**config.mk**
```make
export PLATFORM = ihp-sg13g2
export DESIGN_NAME = control_unit_v3
export DESIGN_NICKNAME = d
export VERILOG_FILES = /design/src/rtl/control_unit_v3.sv
export SDC_FILE = /design/constraint.sdc
export NUM_CORES = 1
export LEC_CHECK = 0
export ABC_AREA = 1
export BUFFER_PORTS_ARGS = -buffer_cell sg13g2_buf_2
export CAP_MARGIN = 20
export CORE_AREA = 24 24 92 95
export DETAILED_ROUTE_END_ITERATION = 6
export DIE_AREA = 0 0 116 119
export PLACE_DENSITY = 0.92
export SYNTH_ARGS = -nofsm -noshare
export SYNTH_HDL_FRONTEND = slang
export SYNTH_SLANG_ARGS = --single-unit
export TNS_END_PERCENT = 20
```
**constraint.sdc**
```tcl
create_clock -name clk -period 2.2 [get_ports clk]
set_input_delay 0.11 -clock clk [delete_from_list [all_inputs] [get_ports clk]]
set_output_delay 0.11 -clock clk [all_outputs]
set_load 0.03 [all_outputs]
```
**src/rtl/control_unit_v3.sv**
```systemverilog
// -----------------------------------------------------------------------------
// control_unit_v3
// Decode-stage control unit with a built-in multi-cycle lane sequencer.
// The instruction in decode (Opcode/S/Func/Rd) is decoded into the datapath
// control word and registered into the execute stage one cycle later.
// Vector opcodes (101 VDP, 110 VLOAD, 111 VSTORE) are replayed once per lane
// over LANES consecutive cycles; Stuck holds fetch/decode while lanes remain.
//
// Ports
//   clk, rst      clock (rising edge) and asynchronous active-high reset
//   Valid         decode-stage instruction valid
//   FlushE        squash the instruction entering execute
//   Opcode, S, Func, Rd   instruction fields
//   PCSrc .. RegSrc       registered execute-stage control word
//   LaneIdx       registered lane index of the current issue (0 if LANES=1)
//   LaneLast      registered: current issue is the final lane or a scalar
//   Stuck         combinational stall request to fetch/decode
//   dbg_state     sequencer state (0 = IDLE, 1 = SEQ) for observation
//
// Handshake: an instruction presented with Valid=1 while Stuck=0 is consumed
// on the next rising edge. While Stuck=1 the decode stage must hold; the
// sequencer ignores Valid and the decode fields until Stuck drops.
// -----------------------------------------------------------------------------
module control_unit_v3 #(
  parameter int LANES      = 4,
  parameter int REG_ADDR_W = 4,
  parameter int PC_REG     = 15,
  localparam int LIDX_W    = (LANES > 1) ? $clog2(LANES) : 1
) (
  input  logic                  clk,
  input  logic                  rst,
  input  logic                  Valid,
  input  logic                  FlushE,
  input  logic [2:0]            Opcode,
  input  logic [1:0]            S,
  input  logic [2:0]            Func,
  input  logic [REG_ADDR_W-1:0] Rd,
  output logic                  PCSrc,
  output logic                  RegWrite,
  output logic                  MemtoReg,
  output logic                  MemWrite,
  output logic [2:0]            ALUControl,
  output logic                  ALUSel,
  output logic                  Branch,
  output logic                  ALUSrc,
  output logic [1:0]            FlagWrite,
  output logic [1:0]            ImmSrc,
  output logic [1:0]            RegSrc,
  output logic [LIDX_W-1:0]     LaneIdx,
  output logic                  LaneLast,
  output logic                  Stuck,
  output logic                  dbg_state
);

  localparam bit                    MULTI     = (LANES > 1);
  localparam logic [LIDX_W-1:0]     LAST_LANE = LIDX_W'(LANES - 1);
  localparam logic [REG_ADDR_W-1:0] PC_ADDR   = REG_ADDR_W'(PC_REG);

  typedef enum logic {
    IDLE = 1'b0,
    SEQ  = 1'b1
  } state_t;

  typedef struct packed {
    logic       pcsrc;
    logic       regwrite;
    logic       memtoreg;
    logic       memwrite;
    logic [2:0] alucontrol;
    logic       alusel;
    logic       branch;
    logic       alusrc;
    logic [1:0] flagwrite;
    logic [1:0] immsrc;
    logic [1:0] regsrc;
  } ctrl_t;

  // Decode one issue. 'last' qualifies PCSrc so that a vector op writing the
  // PC only redirects fetch on its final lane; scalars always pass last=1.
  function automatic ctrl_t decode(input logic [2:0]            op,
                                   input logic [1:0]            s,
                                   input logic [2:0]            func,
                                   input logic [REG_ADDR_W-1:0] rd,
                                   input logic                  last);
    ctrl_t c;
    c        = '0;
    c.alusel = s[1];
    case (op)
      3'b000, 3'b101: begin            // DP-reg / VDP
        c.regwrite   = 1'b1;
        c.alucontrol = func;
        c.flagwrite  = {2{s[0]}};
      end
      3'b001: begin                    // DP-imm
        c.alusrc     = 1'b1;
        c.regwrite   = 1'b1;
        c.alucontrol = func;
        c.flagwrite  = {2{s[0]}};
      end
      3'b010, 3'b110: begin            // LOAD / VLOAD
        c.alusrc   = 1'b1;
        c.immsrc   = 2'b01;
        c.regwrite = 1'b1;
        c.memtoreg = 1'b1;
      end
      3'b011, 3'b111: begin            // STORE / VSTORE
        c.alusrc   = 1'b1;
        c.immsrc   = 2'b01;
        c.regsrc   = 2'b10;
        c.memwrite = 1'b1;
      end
      3'b100: begin                    // BRANCH
        c.alusrc = 1'b1;
        c.immsrc = 2'b10;
        c.regsrc = 2'b01;
        c.branch = 1'b1;
      end
      default: c = '0;
    endcase
    c.pcsrc = (c.branch | (c.regwrite & (rd == PC_ADDR))) & last;
    return c;
  endfunction

  function automatic logic is_vec(input logic [2:0] op);
    return (op == 3'b101) || (op == 3'b110) || (op == 3'b111);
  endfunction

  state_t                  state;
  logic [LIDX_W-1:0]       cnt;
  logic [2:0]              lat_op;
  logic [1:0]              lat_s;
  logic [2:0]              lat_func;
  logic [REG_ADDR_W-1:0]   lat_rd;
  ctrl_t                   ex_q;
  logic [LIDX_W-1:0]       lane_q;
  logic                    last_q;

  logic                    seq_last;
  assign seq_last = (cnt == LAST_LANE);

  // Sequencer and execute-stage control register.
  always_ff @(posedge clk or posedge rst) begin
    if (rst) begin
      state    <= IDLE;
      cnt      <= '0;
      lat_op   <= '0;
      lat_s    <= '0;
      lat_func <= '0;
      lat_rd   <= '0;
      ex_q     <= '0;
      lane_q   <= '0;
      last_q   <= 1'b0;
    end else begin
      case (state)
        IDLE: begin
          lane_q <= '0;
          if (Valid && !FlushE) begin
            if (MULTI && is_vec(Opcode)) begin
              // Lane 0 issues now; the copy replays the remaining lanes.
              ex_q     <= decode(Opcode, S, Func, Rd, 1'b0);
              last_q   <= 1'b0;
              lat_op   <= Opcode;
              lat_s    <= S;
              lat_func <= Func;
              lat_rd   <= Rd;
              cnt      <= LIDX_W'(1);
              state    <= SEQ;
            end else begin
              ex_q   <= decode(Opcode, S, Func, Rd, 1'b1);
              last_q <= 1'b1;
            end
          end else begin
            ex_q   <= '0;
            last_q <= 1'b0;
          end
        end
        SEQ: begin
          if (FlushE) begin
            // Abort the remaining lanes; nothing reaches execute.
            ex_q   <= '0;
            lane_q <= '0;
            last_q <= 1'b0;
            cnt    <= '0;
            state  <= IDLE;
          end else begin
            ex_q   <= decode(lat_op, lat_s, lat_func, lat_rd, seq_last);
            lane_q <= cnt;
            last_q <= seq_last;
            if (seq_last) begin
              cnt   <= '0;
              state <= IDLE;
            end else begin
              cnt <= cnt + LIDX_W'(1);
            end
          end
        end
        default: begin
          ex_q   <= '0;
          lane_q <= '0;
          last_q <= 1'b0;
          cnt    <= '0;
          state  <= IDLE;
        end
      endcase
    end
  end

  // Stall while lanes beyond the one issuing this cycle are still pending.
  always_comb begin
    Stuck = 1'b0;
    if (rst) begin
      Stuck = 1'b0;
    end else if (state == IDLE) begin
      Stuck = MULTI && Valid && !FlushE && is_vec(Opcode);
    end else begin
      Stuck = !FlushE && (cnt < LAST_LANE);
    end
  end

  assign PCSrc      = ex_q.pcsrc;
  assign RegWrite   = ex_q.regwrite;
  assign MemtoReg   = ex_q.memtoreg;
  assign MemWrite   = ex_q.memwrite;
  assign ALUControl = ex_q.alucontrol;
  assign ALUSel     = ex_q.alusel;
  assign Branch     = ex_q.branch;
  assign ALUSrc     = ex_q.alusrc;
  assign FlagWrite  = ex_q.flagwrite;
  assign ImmSrc     = ex_q.immsrc;
  assign RegSrc     = ex_q.regsrc;
  assign LaneIdx    = lane_q;
  assign LaneLast   = last_q;
  assign dbg_state  = (state == SEQ);

endmodule
```
**ihp-sg13g2_excerpts/config.mk**
```make
# Excerpt of ihp-sg13g2/config.mk
# The design's config.mk overrides what is set with ?=.
export DONT_USE_CELLS += \
sg13g2_lgcp_1 \
sg13g2_sighold \
sg13g2_slgcp_1 \
sg13g2_dfrbp_2
export MIN_ROUTING_LAYER    ?= Metal2
export MAX_ROUTING_LAYER    ?= Metal5
```
**ihp-sg13g2_excerpts/tech.lef**
```lef
# Excerpt of ihp-sg13g2/lef/sg13g2_tech.lef
LAYER Metal2
  TYPE ROUTING ;
  DIRECTION VERTICAL ;
  PITCH 0.48 ;
  WIDTH 0.20 ;
END Metal2
LAYER Metal3
  TYPE ROUTING ;
  DIRECTION HORIZONTAL ;
  PITCH 0.42 ;
  WIDTH 0.20 ;
END Metal3
LAYER Metal4
  TYPE ROUTING ;
  DIRECTION VERTICAL ;
  PITCH 0.48 ;
  WIDTH 0.20 ;
END Metal4
LAYER Metal5
  TYPE ROUTING ;
  DIRECTION HORIZONTAL ;
  PITCH 0.42 ;
  WIDTH 0.20 ;
END Metal5
# Excerpt of ihp-sg13g2/lef/sg13g2_stdcell.lef
SITE CoreSite
  CLASS CORE ;
  SIZE 0.48 BY 3.78 ;
END CoreSite
```
**ihp-sg13g2_excerpts/setRC.tcl**
```tcl
# Excerpt of ihp-sg13g2/setRC.tcl
# kohm/um and pF/um, for estimates until the routed wires are extracted.
set_layer_rc -layer Metal2 -resistance 2.53519E-03 -capacitance 1.69121E-04
set_layer_rc -layer Metal3 -resistance 1.54329E-03 -capacitance 1.82832E-04
set_layer_rc -layer Metal4 -resistance 6.31424E-04 -capacitance 1.66454E-04
set_layer_rc -layer Metal5 -resistance 6.84051E-04 -capacitance 8.57431E-05
set_wire_rc -signal -resistance 2.07259E-03 -capacitance 1.73072E-04
set_wire_rc -clock -resistance 2.48603E-03 -capacitance 1.44812E-04
```
**ihp-sg13g2_excerpts/cells.lib**
```liberty
/* Parts of the Liberty data used for synthesis and timing (excerpt, values as in the source).
   Cells: for some kinds of gate, the type with the most total area after synthesis (run 1). Some
   cells of the worst setup path after synthesis (run 1) are included. Some of that path's arcs have
   their delay table, in full. Everything else is left out. */
/* ihp-sg13g2/lib/sg13g2_stdcell_typ_1p20V_25C.lib */
library (sg13g2_stdcell_typ_1p20V_25C) {
  delay_model : table_lookup;
  capacitive_load_unit (1,pf);
  leakage_power_unit : "1pW";
  time_unit : "1ns";
  voltage_unit : "1V";
  input_threshold_pct_fall : 50;
  input_threshold_pct_rise : 50;
  nom_temperature : 25;
  nom_voltage : 1.2;
  output_threshold_pct_fall : 50;
  output_threshold_pct_rise : 50;
  slew_lower_threshold_pct_fall : 20;
  slew_lower_threshold_pct_rise : 20;
  slew_upper_threshold_pct_fall : 80;
  slew_upper_threshold_pct_rise : 80;
  operating_conditions (sg13g2_stdcell_typ_1p20V_25C) {
    process : 1;
    temperature : 25;
    voltage : 1.2;
  }
  lu_table_template (TIMING_DELAY_7x7ds1) {
    variable_1 : input_net_transition;
    variable_2 : total_output_net_capacitance;
  }
  cell (sg13g2_buf_8) {
    area : 23.5872;
    pin (X) {
      direction : "output";
      function : "A";
      max_capacitance : 2.4;
      timing () {
        related_pin : "A";
        timing_sense : positive_unate;
        timing_type : combinational;
        cell_fall (TIMING_DELAY_7x7ds1) {
          index_1 ("0.0186, 0.0966, 0.174, 0.3294, 0.6408, 1.263, 2.5074");
          index_2 ("0.001, 0.1872, 0.312, 0.5184, 0.864, 1.44, 2.4");
          values ( \
            "0.0630408, 0.128584, 0.164302, 0.222447, 0.319423, 0.480942, 0.749679", \
            "0.100198, 0.166951, 0.202729, 0.260967, 0.357986, 0.519298, 0.787991", \
            "0.124937, 0.193854, 0.229647, 0.287936, 0.384826, 0.546217, 0.814808", \
            "0.160674, 0.234479, 0.270332, 0.328381, 0.425315, 0.58644, 0.855168", \
            "0.209615, 0.292884, 0.329405, 0.386781, 0.483137, 0.643491, 0.912004", \
            "0.270826, 0.368124, 0.405768, 0.465241, 0.5607, 0.720198, 0.98756", \
            "0.347584, 0.465706, 0.509064, 0.569767, 0.666411, 0.82741, 1.09411" \
          );
        }
      }
    }
    pin (A) {
      direction : "input";
      capacitance : 0.00856578;
    }
  }
  cell (sg13g2_dfrbpq_1) {
    area : 48.9888;
    cell_leakage_power : 510.516;
    pin (Q) {
      direction : "output";
      function : "IQ";
      max_capacitance : 0.3;
    }
    pin (CLK) {
      direction : "input";
      capacitance : 0.00276968;
    }
    pin (D) {
      direction : "input";
      capacitance : 0.00141962;
    }
    pin (RESET_B) {
      direction : "input";
      capacitance : 0.00508666;
    }
    ff (IQ,IQN) {
      clear : "RESET_B'";
      clocked_on : "CLK";
      next_state : "D";
    }
  }
  cell (sg13g2_inv_4) {
    area : 10.8864;
    pin (Y) {
      direction : "output";
      function : "!(A)";
      max_capacitance : 1.2;
      timing () {
        related_pin : "A";
        timing_sense : negative_unate;
        timing_type : combinational;
        cell_rise (TIMING_DELAY_7x7ds1) {
          index_1 ("0.0186, 0.0966, 0.174, 0.3294, 0.6408, 1.263, 2.5074");
          index_2 ("0.001, 0.0936, 0.156, 0.2592, 0.432, 0.72, 1.2");
          values ( \
            "0.01671, 0.0844096, 0.127816, 0.19952, 0.319393, 0.519524, 0.852236", \
            "0.031066, 0.126824, 0.17191, 0.243966, 0.363921, 0.563875, 0.897199", \
            "0.0379709, 0.16034, 0.210845, 0.285806, 0.406411, 0.6062, 0.939507", \
            "0.0459545, 0.212193, 0.275806, 0.363018, 0.491678, 0.694287, 1.02737", \
            "0.0547583, 0.287164, 0.373185, 0.487323, 0.642389, 0.864387, 1.20605", \
            "0.0626853, 0.384039, 0.507319, 0.662527, 0.868879, 1.14411, 1.53181", \
            "0.0663318, 0.503964, 0.678712, 0.903827, 1.19042, 1.56368, 2.05668" \
          );
        }
      }
    }
    pin (A) {
      direction : "input";
      capacitance : 0.0112211;
    }
  }
  cell (sg13g2_mux2_1) {
    area : 18.144;
    cell_leakage_power : 246.339;
    pin (X) {
      direction : "output";
      function : "(!S*A0)+(S*A1)";
      max_capacitance : 0.3;
    }
    pin (A0) {
      direction : "input";
      capacitance : 0.00278055;
    }
    pin (A1) {
      direction : "input";
      capacitance : 0.00288461;
    }
    pin (S) {
      direction : "input";
      capacitance : 0.00505031;
    }
  }
  cell (sg13g2_nand2_1) {
    area : 7.2576;
    cell_leakage_power : 81.2456;
    pin (Y) {
      direction : "output";
      function : "!(A*B)";
      max_capacitance : 0.3;
    }
    pin (A) {
      direction : "input";
      capacitance : 0.00288593;
    }
    pin (B) {
      direction : "input";
      capacitance : 0.00297812;
    }
  }
  cell (sg13g2_nand2_2) {
    area : 10.8864;
    pin (Y) {
      direction : "output";
      function : "!(A*B)";
      max_capacitance : 0.6;
      timing () {
        related_pin : "A";
        timing_sense : negative_unate;
        timing_type : combinational;
        cell_fall (TIMING_DELAY_7x7ds1) {
          index_1 ("0.0186, 0.0966, 0.174, 0.3294, 0.6408, 1.263, 2.5074");
          index_2 ("0.001, 0.0468, 0.078, 0.1296, 0.216, 0.36, 0.6");
          values ( \
            "0.027759, 0.128487, 0.194985, 0.3049, 0.488909, 0.795165, 1.30555", \
            "0.0486642, 0.169885, 0.237191, 0.347275, 0.531201, 0.837848, 1.34838", \
            "0.0604594, 0.205843, 0.277278, 0.388975, 0.572965, 0.879277, 1.39052", \
            "0.0763355, 0.262417, 0.345925, 0.467489, 0.655471, 0.962134, 1.4726", \
            "0.099341, 0.346731, 0.452737, 0.598365, 0.809961, 1.12933, 1.64114", \
            "0.131764, 0.467953, 0.607116, 0.796369, 1.05556, 1.42464, 1.97195", \
            "0.178595, 0.631576, 0.82412, 1.07624, 1.41814, 1.88283, 2.53313" \
          );
        }
      }
    }
    pin (A) {
      direction : "input";
      capacitance : 0.00559162;
    }
    pin (B) {
      direction : "input";
      capacitance : 0.00571313;
    }
  }
}
```
-- After elaboration in Yosys (flattened, before gate mapping)
Index checks and enable logic that the tools add are counted.
Widths: inputs -> output; s select.
- word-level logic and storage cells: 118
- output and inout port bits: 21
- bits of input ports: 16
- flip-flop bits (word level): 34
- bitwise gates (word level): 6
- multiplexer cells: 50
- equal/unequal tests: 19
- add/sub/neg operators: 1
- reduce and logical (&&, ||, !) cells: 22
- order comparisons: 1
- operators with widths (cell ; count):
    $mux 16 ; 3
    $pmux 16 s2 ; 1
    $mux 1 ; 29
    $eq 3x3->1 const B ; 8
    $pmux 2 s2 ; 6
    $mux 2 ; 7
    $eq 3x2->1 const B ; 4
    $reduce_or 6->1 ; 2
    $reduce_or 5->1 ; 2
    $eq 4x4->1 const B ; 2
    $reduce_or 2->1 ; 4
    $reduce_or 4->1 ; 2
    $eq 3x1->1 const B ; 2
    $logic_not 3->1 ; 2
    $mux 3 ; 2
    $reduce_or 3->1 ; 2
    $ne 2x2->1 const B ; 2
    $pmux 1 s2 ; 2
    $and 1x1->1 ; 3
    $logic_and 1x1->1 ; 3
    $reduce_and 3->1 ; 1
    $add 2x1->2 const B ; 1
    $eq 2x2->1 const B ; 1
    $logic_or 1x1->1 ; 2
    5 further kinds ; 6

-- Depth between registers and ports, before layout
Gate-level depths: netlist (run 1).
- depth in word-level cells: 11
- gate-level depth with buffers: 8
- gate-level depth less buffers: 8

-- Worst setup path after synthesis (run 1)
OpenSTA, ideal clock, no wires.
- path kind: reg2out
- from: reg state, in the netlist dbg_state
- to: out Stuck
- setup slack: 1.069 ns
- required time: 2.090 ns
- cell stages (with the launch flop): 8
- arrival: 1.021 ns
- path buffers: 2
- cell sequence: dfrbpq_1 -> inv_4 -> nand3_1 -> inv_4 -> nand2_2 -> buf_8 -> buf_16 -> a21oi_1
- word-level cells in the longest chain between the ends: 2
- RTL lines (item ; RTL line ; source):
    start, declared ; 128 ; state_t state;
    start signal, assigned ; 144 ; state <= IDLE;
    start signal, assigned ; 167 ; state <= SEQ;
    start signal, assigned ; 184 ; state <= IDLE;
    $mux 1 ; 213 ; end else if (state == IDLE) begin
    $mux 1 ; 211 ; if (rst) begin
    end, declared ; 51 ; output logic Stuck,
Every way passes these cells.

-- Final worst setup path (run 1)
Same ends and word-level chain as after synthesis.

-- Use of the excerpt's cells after synthesis (run 1)
- cells by type (cell type ; count ; area of all instances (µm²)):
    dfrbpq_1 ; 30 ; 1469.7
    nand2_1 ; 28 ; 203.2
    mux2_1 ; 8 ; 145.2
    inv_4 ; 3 ; 32.7
    buf_8 ; 1 ; 23.6
    nand2_2 ; 1 ; 10.9
    types not in the excerpt (11) ; 66 ; 573.4
    all cells ; 137 ; 2458.5

-- Slew, load and delay along the worst setup path after synthesis (run 1)
OpenSTA, ideal clock, no wires.
- path kind: reg2out
- clock arrival at the launching flip-flop: 0.0000 ns
- arc by arc (cell type ; timing arc ; edges ; slew at the input (ns) ; fanout ; load capacitance (pF) ; cell delay (ns)):
    dfrbpq_1 ; CLK -> Q ; rise -> fall ; 0.0000 ; 2 ; 0.0410 ; 0.2392
    inv_4 ; A -> Y ; fall -> rise ; 0.1311 ; 5 ; 0.0178 ; 0.0537
    nand3_1 ; A -> Y ; rise -> fall ; 0.0441 ; 5 ; 0.0238 ; 0.1947
    inv_4 ; A -> Y ; fall -> rise ; 0.2149 ; 8 ; 0.0261 ; 0.0764
    nand2_2 ; A -> Y ; rise -> fall ; 0.0645 ; 1 ; 0.0084 ; 0.0584
    buf_8 ; A -> X ; fall -> fall ; 0.0486 ; 8 ; 0.0518 ; 0.0954
    buf_16 ; A -> X ; fall -> fall ; 0.0356 ; 10 ; 0.0317 ; 0.0767
    a21oi_1 ; A2 -> Y ; fall -> rise ; 0.0225 ; 1 ; 0.0300 ; 0.2263
- arrival: 1.0206 ns
- required time: 2.0900 ns
- setup slack: 1.0694 ns

==> impl_metrics.tcl, run 1 <==
set metrics [dict create \
    maxCapViolations 0 \
    cts_resized 0 \
    fin_crit_sh 0.623 \
    max_slew_margin 0.893 \
    setup_ws_ns 0.829 \
    via_count 1087 \
    ys_ff_latch 30 \
    cts_tree "built" \
    syn2layout_area_growth_pct 15.1 \
    yosys_warnings 1 \
    htree_levels 3 \
    nets 201 \
    ctsRootBufferMaster "buf_2" \
    initial_core_util 0.534 \
    hpwl_um 3820 \
    syn_inst 137 \
    max_stage_delay_ns 0.23 \
    synth_fp_nets 153 \
    place_congestion 0.537 \
    clk_pin_slew_ns 0.05 \
    wl_per_cell_um 24.1 \
    rsz0062_at_grt "no" \
    min_from "S[0]" \
    portBuffers 36 \
    postCtsSetupBuffers 0 \
    leakage_uw 0.125 \
    drive_gt1_frac 0.270 \
    synth_area_per_cell_um2 17.9 \
    setup_viol 0 \
    totalWireLength_um 4470 \
    crit_arrival_ns 1.26 \
    cp_cell_sequence "inv_4 -> nand3_1 -> inv_4 -> nand2_2 -> buf_1 -> a21oi_1 -> buf_2" \
    vdd_drop_max_mv 2.23 \
    diodes 0 \
    core_mm2 0.00460 \
    grt_max_degree 9 \
    slowest_stage "nand3_1" \
    powerDensity_mw_per_mm2 424 \
    die_y_um 119 \
    drtAntennaViolNets 0 \
    crit_type "reg2out" \
    rows 18 \
    synth_area_mm2 0.00246 \
    synth_seq_area_share 0.598 \
    avgViaCountPerCell 5.88 \
    critPathMostFrequentCell "inv_4" \
    die_area_mm2 0.0138 \
    clk_path_buf_depth 2 \
    worst_pin_slew_ns 0.269 \
    finalClockSkew_ns 0.00711 \
    run_status "completed" \
    die_x_um 116 \
    antenna_found_initial 0 \
    yosys.area.top_type "dfrbpq_1" \
    ioPinCount 37 \
    worst-path-max-fanout 8 \
    fmax_mhz 730 \
    route.detailed.drc 0 \
    final_max_slew_viol_count 0 \
    hp-class "in2reg" \
    r2r_start "dbg_state" \
    drt_pass1_iterations 4 \
    grt.overflow.total 0 \
    yosysUniqueCellTypes 17 \
    endpoint_kind "primary output" \
    required_ns 2.09 \
    fin_crit_ns 1.37 \
    grt_first_pass_wirelength_um 7110 \
    tns_ns 0 \
    yosys-top-cells-area "dfrbpq_1, nand2_1, nand3_1" \
    pre_cts_ws_ns 1.06 \
    taps 0 \
    grt_pass1_vias 1072 \
    drt-initial-drc-count 84 \
    drv_fanout 0 \
    synth_top_area_frac 0.598 \
    numCtsBuffers 9 \
    start_kind "flop" \
    clkSinkCount 30 \
    critPathLaunch "dbg_state" \
    cts_hold_buf 0 \
    hold_viol 0 \
    clock_latency_ns 0.22 \
    grt_use_total 0.0480 \
]
==> through the flow <==
stage	area, um^2	utilization	hold WS [ns]	power [uW]	instances
after floorplan	2460	-	0.213	966	137
after global placement	2740	0.595	0.283	1010	174
after detailed placement	2740	0.595	0.287	1020	174
after CTS	2830	0.615	0.0642	1210	185
after global routing	2830	0.615	0.0424	1260	185
final	2830	0.615	0.0754	1200	185
==> synth_stat cells <==
cell / count
dfrbpq_1: 30
nand2_1: 28
nand3_1: 21
inv_1: 13
o21ai_1: 11
mux2_1: 8
a21oi_1: 5
nor2_1: 5
buf_1: 4
inv_4: 3
nand2b_1: 2
nor2b_1: 2
and2_1: 1
buf_16: 1
buf_8: 1
nand2_2: 1
nor2_2: 1
==> layer usage <==
metal   GRT usage  up-vias  wire length (um)
Metal1          -      566                 -
Metal2      0.133      465              2470
Metal3     0.0651       56              1690
Metal4    0.00379        0               306
Metal5          0        -                 0
==> flip-flops by register name, indices dropped and copies added (netlist names) <==
name and flops:
lat_func 3, cnt 2, FlagWrite 1, dbg_state 1, RegWrite 1, ImmSrc 1, lat_s 2, MemWrite 1
lat_rd 4, LaneLast 1, MemtoReg 1, PCSrc 1, ALUSel 1, ALUControl 3, LaneIdx 2, ALUSrc 1
RegSrc 1, lat_op 3
==> cells in the final DEF, fill, tap and decap left out <==
cell	synthesis	final
nand3_1	21	21
nor2_2	1	1
nand2_2	1	1
nand2_1	28	28
a21oi_1	5	5
nor2b_1	2	2
mux2_1	8	8
dfrbpq_1	30	30
o21ai_1	11	11
inv_4	3	3
buf_2	0	45
buf_1	4	7
nand2b_1	2	2
inv_1	13	15
and2_1	1	1
nor2_1	5	5
==> power by group <==
part	internal [uW]	switching, uW	total [uW]
combinational	62.5	85.3	148
clock	82.5	110	193
sequential	829	30.9	860
total	974	226	1200
==> final cells by class <==
type	instances	area, um^2
flip-flops and latches	30	1470
multi-input cells	85	787
inverters	16	103
repair buffers	43	377
clock inverters	2	10.9
fillers	241	1770
clock buffers	9	81.6
==> cell families after synthesis <==
kind of cell | count (synthesis) | share of synthesized area
AOI/OAI and AO/OA | 16 | 0.0590
muxes | 8 | 0.0590
buffers and inverters | 22 | 0.0819
and+or+nand+nor | 61 | 0.202
DFF | 30 | 0.598
==> critical path, delay by kind of cell (launching register included) <==
kind            cells  cell delay, ns
compound gates      1            0.09
flops               1            0.21
simple gates        2            0.33
buf+inv             4            0.40
==> worst paths after layout <==
| path | endpoint | slack (ns) | cells past startpoint |
|---|---|---|---|
| setup / recovery | Stuck | 0.83 | 7 |
| hold / removal | FlagWrite[0] | 0.08 | 3 |
| setup reg to reg | lat_func[0] | 1.02 | 6 |
| hold reg to reg | lat_s[1] | 0.29 | 2 |
| max in group asynchronous | lat_func[0] | 1.46 | 4 |
| min in group asynchronous | cnt[0] | 0.23 | 2 |
Power figures use the tool's default switching activity.
==> run 2: changes to the inputs <==
--- a/config.mk
+++ b/config.mk
@@ -5,13 +5,13 @@
 export SDC_FILE = /design/constraint.sdc
 export NUM_CORES = 1
 export LEC_CHECK = 0
-export ABC_AREA = 1
+export ABC_AREA = 0
 export BUFFER_PORTS_ARGS = -buffer_cell sg13g2_buf_2
 export CAP_MARGIN = 20
-export CORE_AREA = 24 24 92 95
+export CORE_AREA = 24 24 94 97
 export DETAILED_ROUTE_END_ITERATION = 6
-export DIE_AREA = 0 0 116 119
-export PLACE_DENSITY = 0.92
+export DIE_AREA = 0 0 118 121
+export PLACE_DENSITY = 0.88
 export SYNTH_ARGS = -nofsm -noshare
 export SYNTH_HDL_FRONTEND = slang
 export SYNTH_SLANG_ARGS = --single-unit
==> constraint.sdc (replaced) <==
create_clock -name clk -period 1.42 [get_ports clk]
set_input_delay 0.071 -clock clk [delete_from_list [all_inputs] [get_ports clk]]
set_output_delay 0.071 -clock clk [all_outputs]
set_load 0.03 [all_outputs]
==> impl_metrics.tcl, run 2 <==
set metrics [dict create \
    yosys.area.top_type "dfrbpq_1" \
    worst_pin_slew_ns 0.263 \
    yosys-top-cells-area "dfrbpq_1, mux2_1, o21ai_1" \
    fin_crit_ns 1.23 \
    yosys-top-cells-count "dfrbpq_1, o21ai_1, nand2_1, mux2_1, inv_1" \
    yosysUniqueCellTypes 26 \
    syn2layout_area_growth_pct 18.0 \
    grt_max_degree 9 \
    pre_cts_ws_ns 0.341 \
    powerDensity_mw_per_mm2 699 \
    htree_levels 3 \
    via_count 1082 \
    crit_arrival_ns 1.16 \
    hpwl_um 3640 \
    core_mm2 0.00474 \
    switchingPower_uw 388 \
    p_comb_frac 0.120 \
    use_metal4 0 \
    largest_reg_flops 4 \
    clk_path_buf_depth 2 \
    route.detailed.drc 0 \
    final_max_slew_viol_count 0 \
    seqPwrFrac 0.667 \
    ioPinCount 37 \
    fmax_mhz 814 \
    die_area_mm2 0.0143 \
    grt_pass1_vias 1038 \
    diodes 0 \
    drtAntennaViolNets 0 \
    hp-class "in2reg" \
    grt_use_total 0.0467 \
    hold_viol 0 \
    clkSinkCount 30 \
    top_usage_layer "Metal2" \
    slowest_stage "dfrbpq_1" \
    cp_cell_sequence "buf_1 -> nand2b_1 -> a21oi_1 -> or2_2 -> and2_1 -> buf_2" \
    p_int_uw 1640 \
    fin_util 0.615 \
    cts_tree "built" \
    max_slew_margin 0.895 \
    avgViaCountPerCell 6.22 \
    totalWireLength_um 4630 \
    rsz0062_at_grt "no" \
    grt_first_pass_wirelength_um 7030 \
    p_clk_frac 0.213 \
    antenna_found_initial 0 \
    drt_pass1_iterations 4 \
    die_x_um 118 \
    final_cell_area_mm2 0.00291 \
    leakage_uw 0.133 \
    drive_gt1_frac 0.305 \
    run_status "completed" \
    cts_resized 0 \
    regMostFlops "lat_rd" \
    required_ns 1.35 \
    taps 0 \
    metal2_usage 0.132 \
    clock_latency_ns 0.21 \
    p_sw_frac 0.191 \
    max_stage_delay_ns 0.23 \
    nets 190 \
    finalClockSkew_ns 0.00909 \
    initial_core_util 0.521 \
    synth_area_per_cell_um2 19.6 \
    synth_top_area_frac 0.596 \
    worst-path-max-fanout 6 \
    path_delay_family "simple AND/OR/NAND/NOR gates" \
    postCtsSetupBuffers 0 \
    synth_area_mm2 0.00247 \
    grt_use_metal3 0.0639 \
    crit_buf_inv 2 \
    start_kind "flop" \
    grt.overflow.total 0 \
    final_cell_mix "buf_2, dfrbpq_1, o21ai_1, inv_1, nand2_1" \
    vdd_drop_max_mv 6.25 \
    maxCapViolations 0 \
    ctsRootBufferMaster "buf_4" \
    rows 18 \
    portBuffers 36 \
    syn_inst 126 \
    tns_ns 0 \
    die_y_um 121 \
    crit_type "reg2out" \
    ys.flop_type "dfrbpq_1" \
    place_congestion 0.513 \
    num-fill-cells 236 \
    fin_crit_sh 0.866 \
    synth_fp_nets 142 \
    clk_pin_slew_ns 0.04 \
    drt-initial-drc-count 101 \
    yosys_warnings 1 \
    drv_fanout 0 \
    placed_cell_area_mm2 0.00277 \
    wl_per_cell_um 26.6 \
    synth_seq_area_share 0.596 \
    setup_viol 0 \
    layout_commonest_cell "buf_2" \
    ys_ff_latch 30 \
    numCtsBuffers 9 \
    endpoint_kind "primary output" \
    setup_ws_ns 0.191 \
    cts_hold_buf 0 \
    synth_most_common_cell "dfrbpq_1" \
]
-- run 2: changes by cell type in the layout (fill, tap and decap cells not counted), moves of 3 or more --
| cell | before | now |
|---|---|---|
| inv_4 | 3 | 0 |
| nor2b_1 | 2 | 6 |
| a22oi_1 | 0 | 5 |
| nand3b_1 | 0 | 3 |
| nand4_1 | 0 | 3 |
| buf_2 | 45 | 37 |
| nand2_1 | 28 | 10 |
| buf_4 | 0 | 9 |
| nand3_1 | 21 | 2 |
| inv_1 | 15 | 10 |
-- run 2: cell families (layout without fill, tap and decap cells) --
group | count (synthesis) | in the layout | share of synthesized area
DFF | 30 | 30 | 0.596
buffers and inverters | 15 | 63 | 0.0515
muxes | 9 | 9 | 0.0662
xor gates and xnor gates | 2 | 2 | 0.0118
AOI/OAI and AO/OA | 24 | 24 | 0.0934
and+or+nand+nor | 46 | 46 | 0.181
-- run 2: per-stage QoR --
stage	instances	hold WS, ns	total power (uW)
CTS	174	0.0529	2040
finish	174	0.0628	2030
global route	174	0.0501	2100
floorplan	126	0.152	1520
global placement	163	0.271	1600
detailed placement	163	0.272	1610
-- run 2: final cells by class --
type | count | area [um^2] | share of cell area
clock buffers | 9 | 131 | 0.0449
clock inverters | 2 | 10.9 | 0.00374
repair buffers | 44 | 386 | 0.133
inverters | 8 | 43.5 | 0.0150
flip-flops and latches | 30 | 1470 | 0.505
multi-input cells | 81 | 869 | 0.299
-- run 2: path summary, 6_finish.rpt --
check | from | slack (ns) | to | cells after the start
worst min-delay path | Func[0] | 0.06 | lat_func[0] | 2
min in group asynchronous | rst | 0.18 | lat_func[1] | 2
worst max-delay path | dbg_state | 0.19 | Stuck | 6
worst min register to register | lat_op[1] | 0.30 | ImmSrc[0] | 2
worst max register to register | dbg_state | 0.39 | ALUControl[2] | 5
max in group asynchronous | rst | 0.88 | LaneIdx[0] | 4
-- run 2: per-layer routing --
metal	wire (um)	up-vias
Metal3	1890	44
Metal1	-	543
Metal2	2500	495
Metal4	241	0
Metal5	0	-
-- run 2: power by group through the flow --
stage / registers [uW] / logic, uW / clock network, uW
floorplan: 1370 / 150 / 0
global placement: 1360 / 236 / 0
detailed placement: 1370 / 243 / 0
CTS: 1350 / 247 / 441
global route: 1360 / 267 / 471
finish: 1360 / 245 / 433
==> run 3: changes to the inputs <==
--- a/config.mk
+++ b/config.mk
@@ -8,10 +8,11 @@
 export ABC_AREA = 0
 export BUFFER_PORTS_ARGS = -buffer_cell sg13g2_buf_2
 export CAP_MARGIN = 20
-export CORE_AREA = 24 24 94 97
+export CORE_AREA = 24 24 93 96
+export CTS_BUF_LIST = sg13g2_buf_4 sg13g2_buf_8
 export DETAILED_ROUTE_END_ITERATION = 6
-export DIE_AREA = 0 0 118 121
-export PLACE_DENSITY = 0.88
+export DIE_AREA = 0 0 117 120
+export PLACE_DENSITY = 0.91
 export SYNTH_ARGS = -nofsm -noshare
 export SYNTH_HDL_FRONTEND = slang
 export SYNTH_SLANG_ARGS = --single-unit
==> impl_metrics.tcl, run 3 (same netlist as run 2, synthesis figures left out) <==
set metrics [dict create \
    maxCapViolations 0 \
    place_congestion 0.533 \
    rsz0062_at_grt "no" \
    cp_cell_sequence "nor3_2 -> or2_2 -> and2_1 -> buf_2" \
    setup_viol 0 \
    initial_core_util 0.528 \
    powerDensity_mw_per_mm2 695 \
    cts_tree "built" \
    fin_crit_sh 0.816 \
    worst-path-max-fanout 7 \
    max_slew_margin 0.886 \
    numCtsBuffers 9 \
    htree_levels 3 \
    crit_type "reg2out" \
    required_ns 1.35 \
    start_kind "flop" \
    drt-initial-drc-count 70 \
    route.detailed.drc 0 \
    endpoint_kind "primary output" \
    layout_commonest_cell "buf_2" \
    via_count 1055 \
    fmax_mhz 863 \
    wl_per_cell_um 26.2 \
    setup_ws_ns 0.261 \
    grt.overflow.total 0 \
    power_uw 2030 \
    hp-class "in2reg" \
    largest_reg_flops 4 \
    leakage_uw 0.128 \
    drv_fanout 0 \
    clkSinkCount 30 \
    crit_arrival_ns 1.09 \
    finalClockSkew_ns 0.00674 \
    max_stage_delay_ns 0.27 \
    tns_ns 0 \
    hold_viol 0 \
    totalWireLength_um 4580 \
    fin_hold_ws_ns 0.0641 \
    grt_max_degree 9 \
    worst_pin_slew_ns 0.286 \
    nets 191 \
    cts_hold_buf 0 \
    ioPinCount 37 \
    fin_crit_ns 1.16 \
    grt_pass1_vias 1030 \
    avgViaCountPerCell 6.03 \
    clk_path_buf_depth 2 \
    portBuffers 36 \
    vdd_drop_max_mv 6.03 \
    hpwl_um 3740 \
    syn2layout_area_growth_pct 18.3 \
    clock_latency_ns 0.21 \
    diodes 0 \
    ctsRootBufferMaster "buf_4" \
    drt_pass1_iterations 4 \
    clk_pin_slew_ns 0.04 \
    rows 18 \
    postCtsSetupBuffers 0 \
    grt_use_total 0.0477 \
    final_cell_mix "buf_2, dfrbpq_1, o21ai_1, inv_1, nand2_1" \
    fin_util 0.625 \
    grt_first_pass_wirelength_um 7120 \
    antenna_found_initial 0 \
    die_x_um 117 \
    regMostFlops "lat_rd" \
    core_mm2 0.00467 \
    pre_cts_ws_ns 0.313 \
    die_y_um 120 \
    taps 0 \
    drtAntennaViolNets 0 \
    slowest_stage "nor3_2" \
    final_max_slew_viol_count 0 \
    die_area_mm2 0.0140 \
    num-fill-cells 237 \
    cts_resized 0 \
    drive_gt1_frac 0.303 \
    run_status "completed" \
]
-- run 3: changes by cell type in the layout (fill, tap and decap cells not counted) --
cell,change
buf_1,+1
-- run 3: layout make-up --
class	count	area, um^2	share of cell area
sequential	30	1470	0.504
multi-input combinational	81	869	0.298
inverter	8	43.5	0.0149
clock buffer	9	131	0.0448
timing repair buffer	45	394	0.135
clock inverter	2	10.9	0.00373
-- run 3: layer usage --
layer,global-route usage,up-vias,share of wire,routed length [um]
Metal1,-,548,-,-
Metal2,0.132,477,0.56,2570
Metal3,0.0676,28,0.41,1870
Metal4,0,2,0.029,132
Metal5,0,-,0.0024,11
-- run 3: power by group --
part	internal (uW)	switching (uW)	total, uW
Combinational	112	133	245
Clock	235	194	429
Sequential	1300	56.0	1350
Total	1650	382	2030
-- run 3: through the flow --
step / area (um^2) / cells
6_report: 2920 / 175
2_1_floorplan: 2470 / 126
3_3_place_gp: 2780 / 164
3_5_place_dp: 2780 / 164
4_1_cts: 2920 / 175
5_1_grt: 2920 / 175
-- run 3: worst max-delay path, delay by kind of cell (launching register included) --
kind	cells	cell delay, ns
buffers and inverters	1	0.11
DFF	1	0.23
and+or+nand+nor	3	0.54
-- run 3: worst paths after layout --
kind | from | end | slack [ns] | cells after the start
min in group asynchronous | rst | ALUSel | 0.21 | 2
max in group asynchronous | rst | lat_op[0] | 0.83 | 4
worst max-delay path | dbg_state | Stuck | 0.26 | 4
worst max register to register | dbg_state | lat_s[1] | 0.39 | 3
worst min register to register | lat_op[1] | ImmSrc[0] | 0.30 | 2
worst min-delay path | Func[2] | lat_func[2] | 0.06 | 2
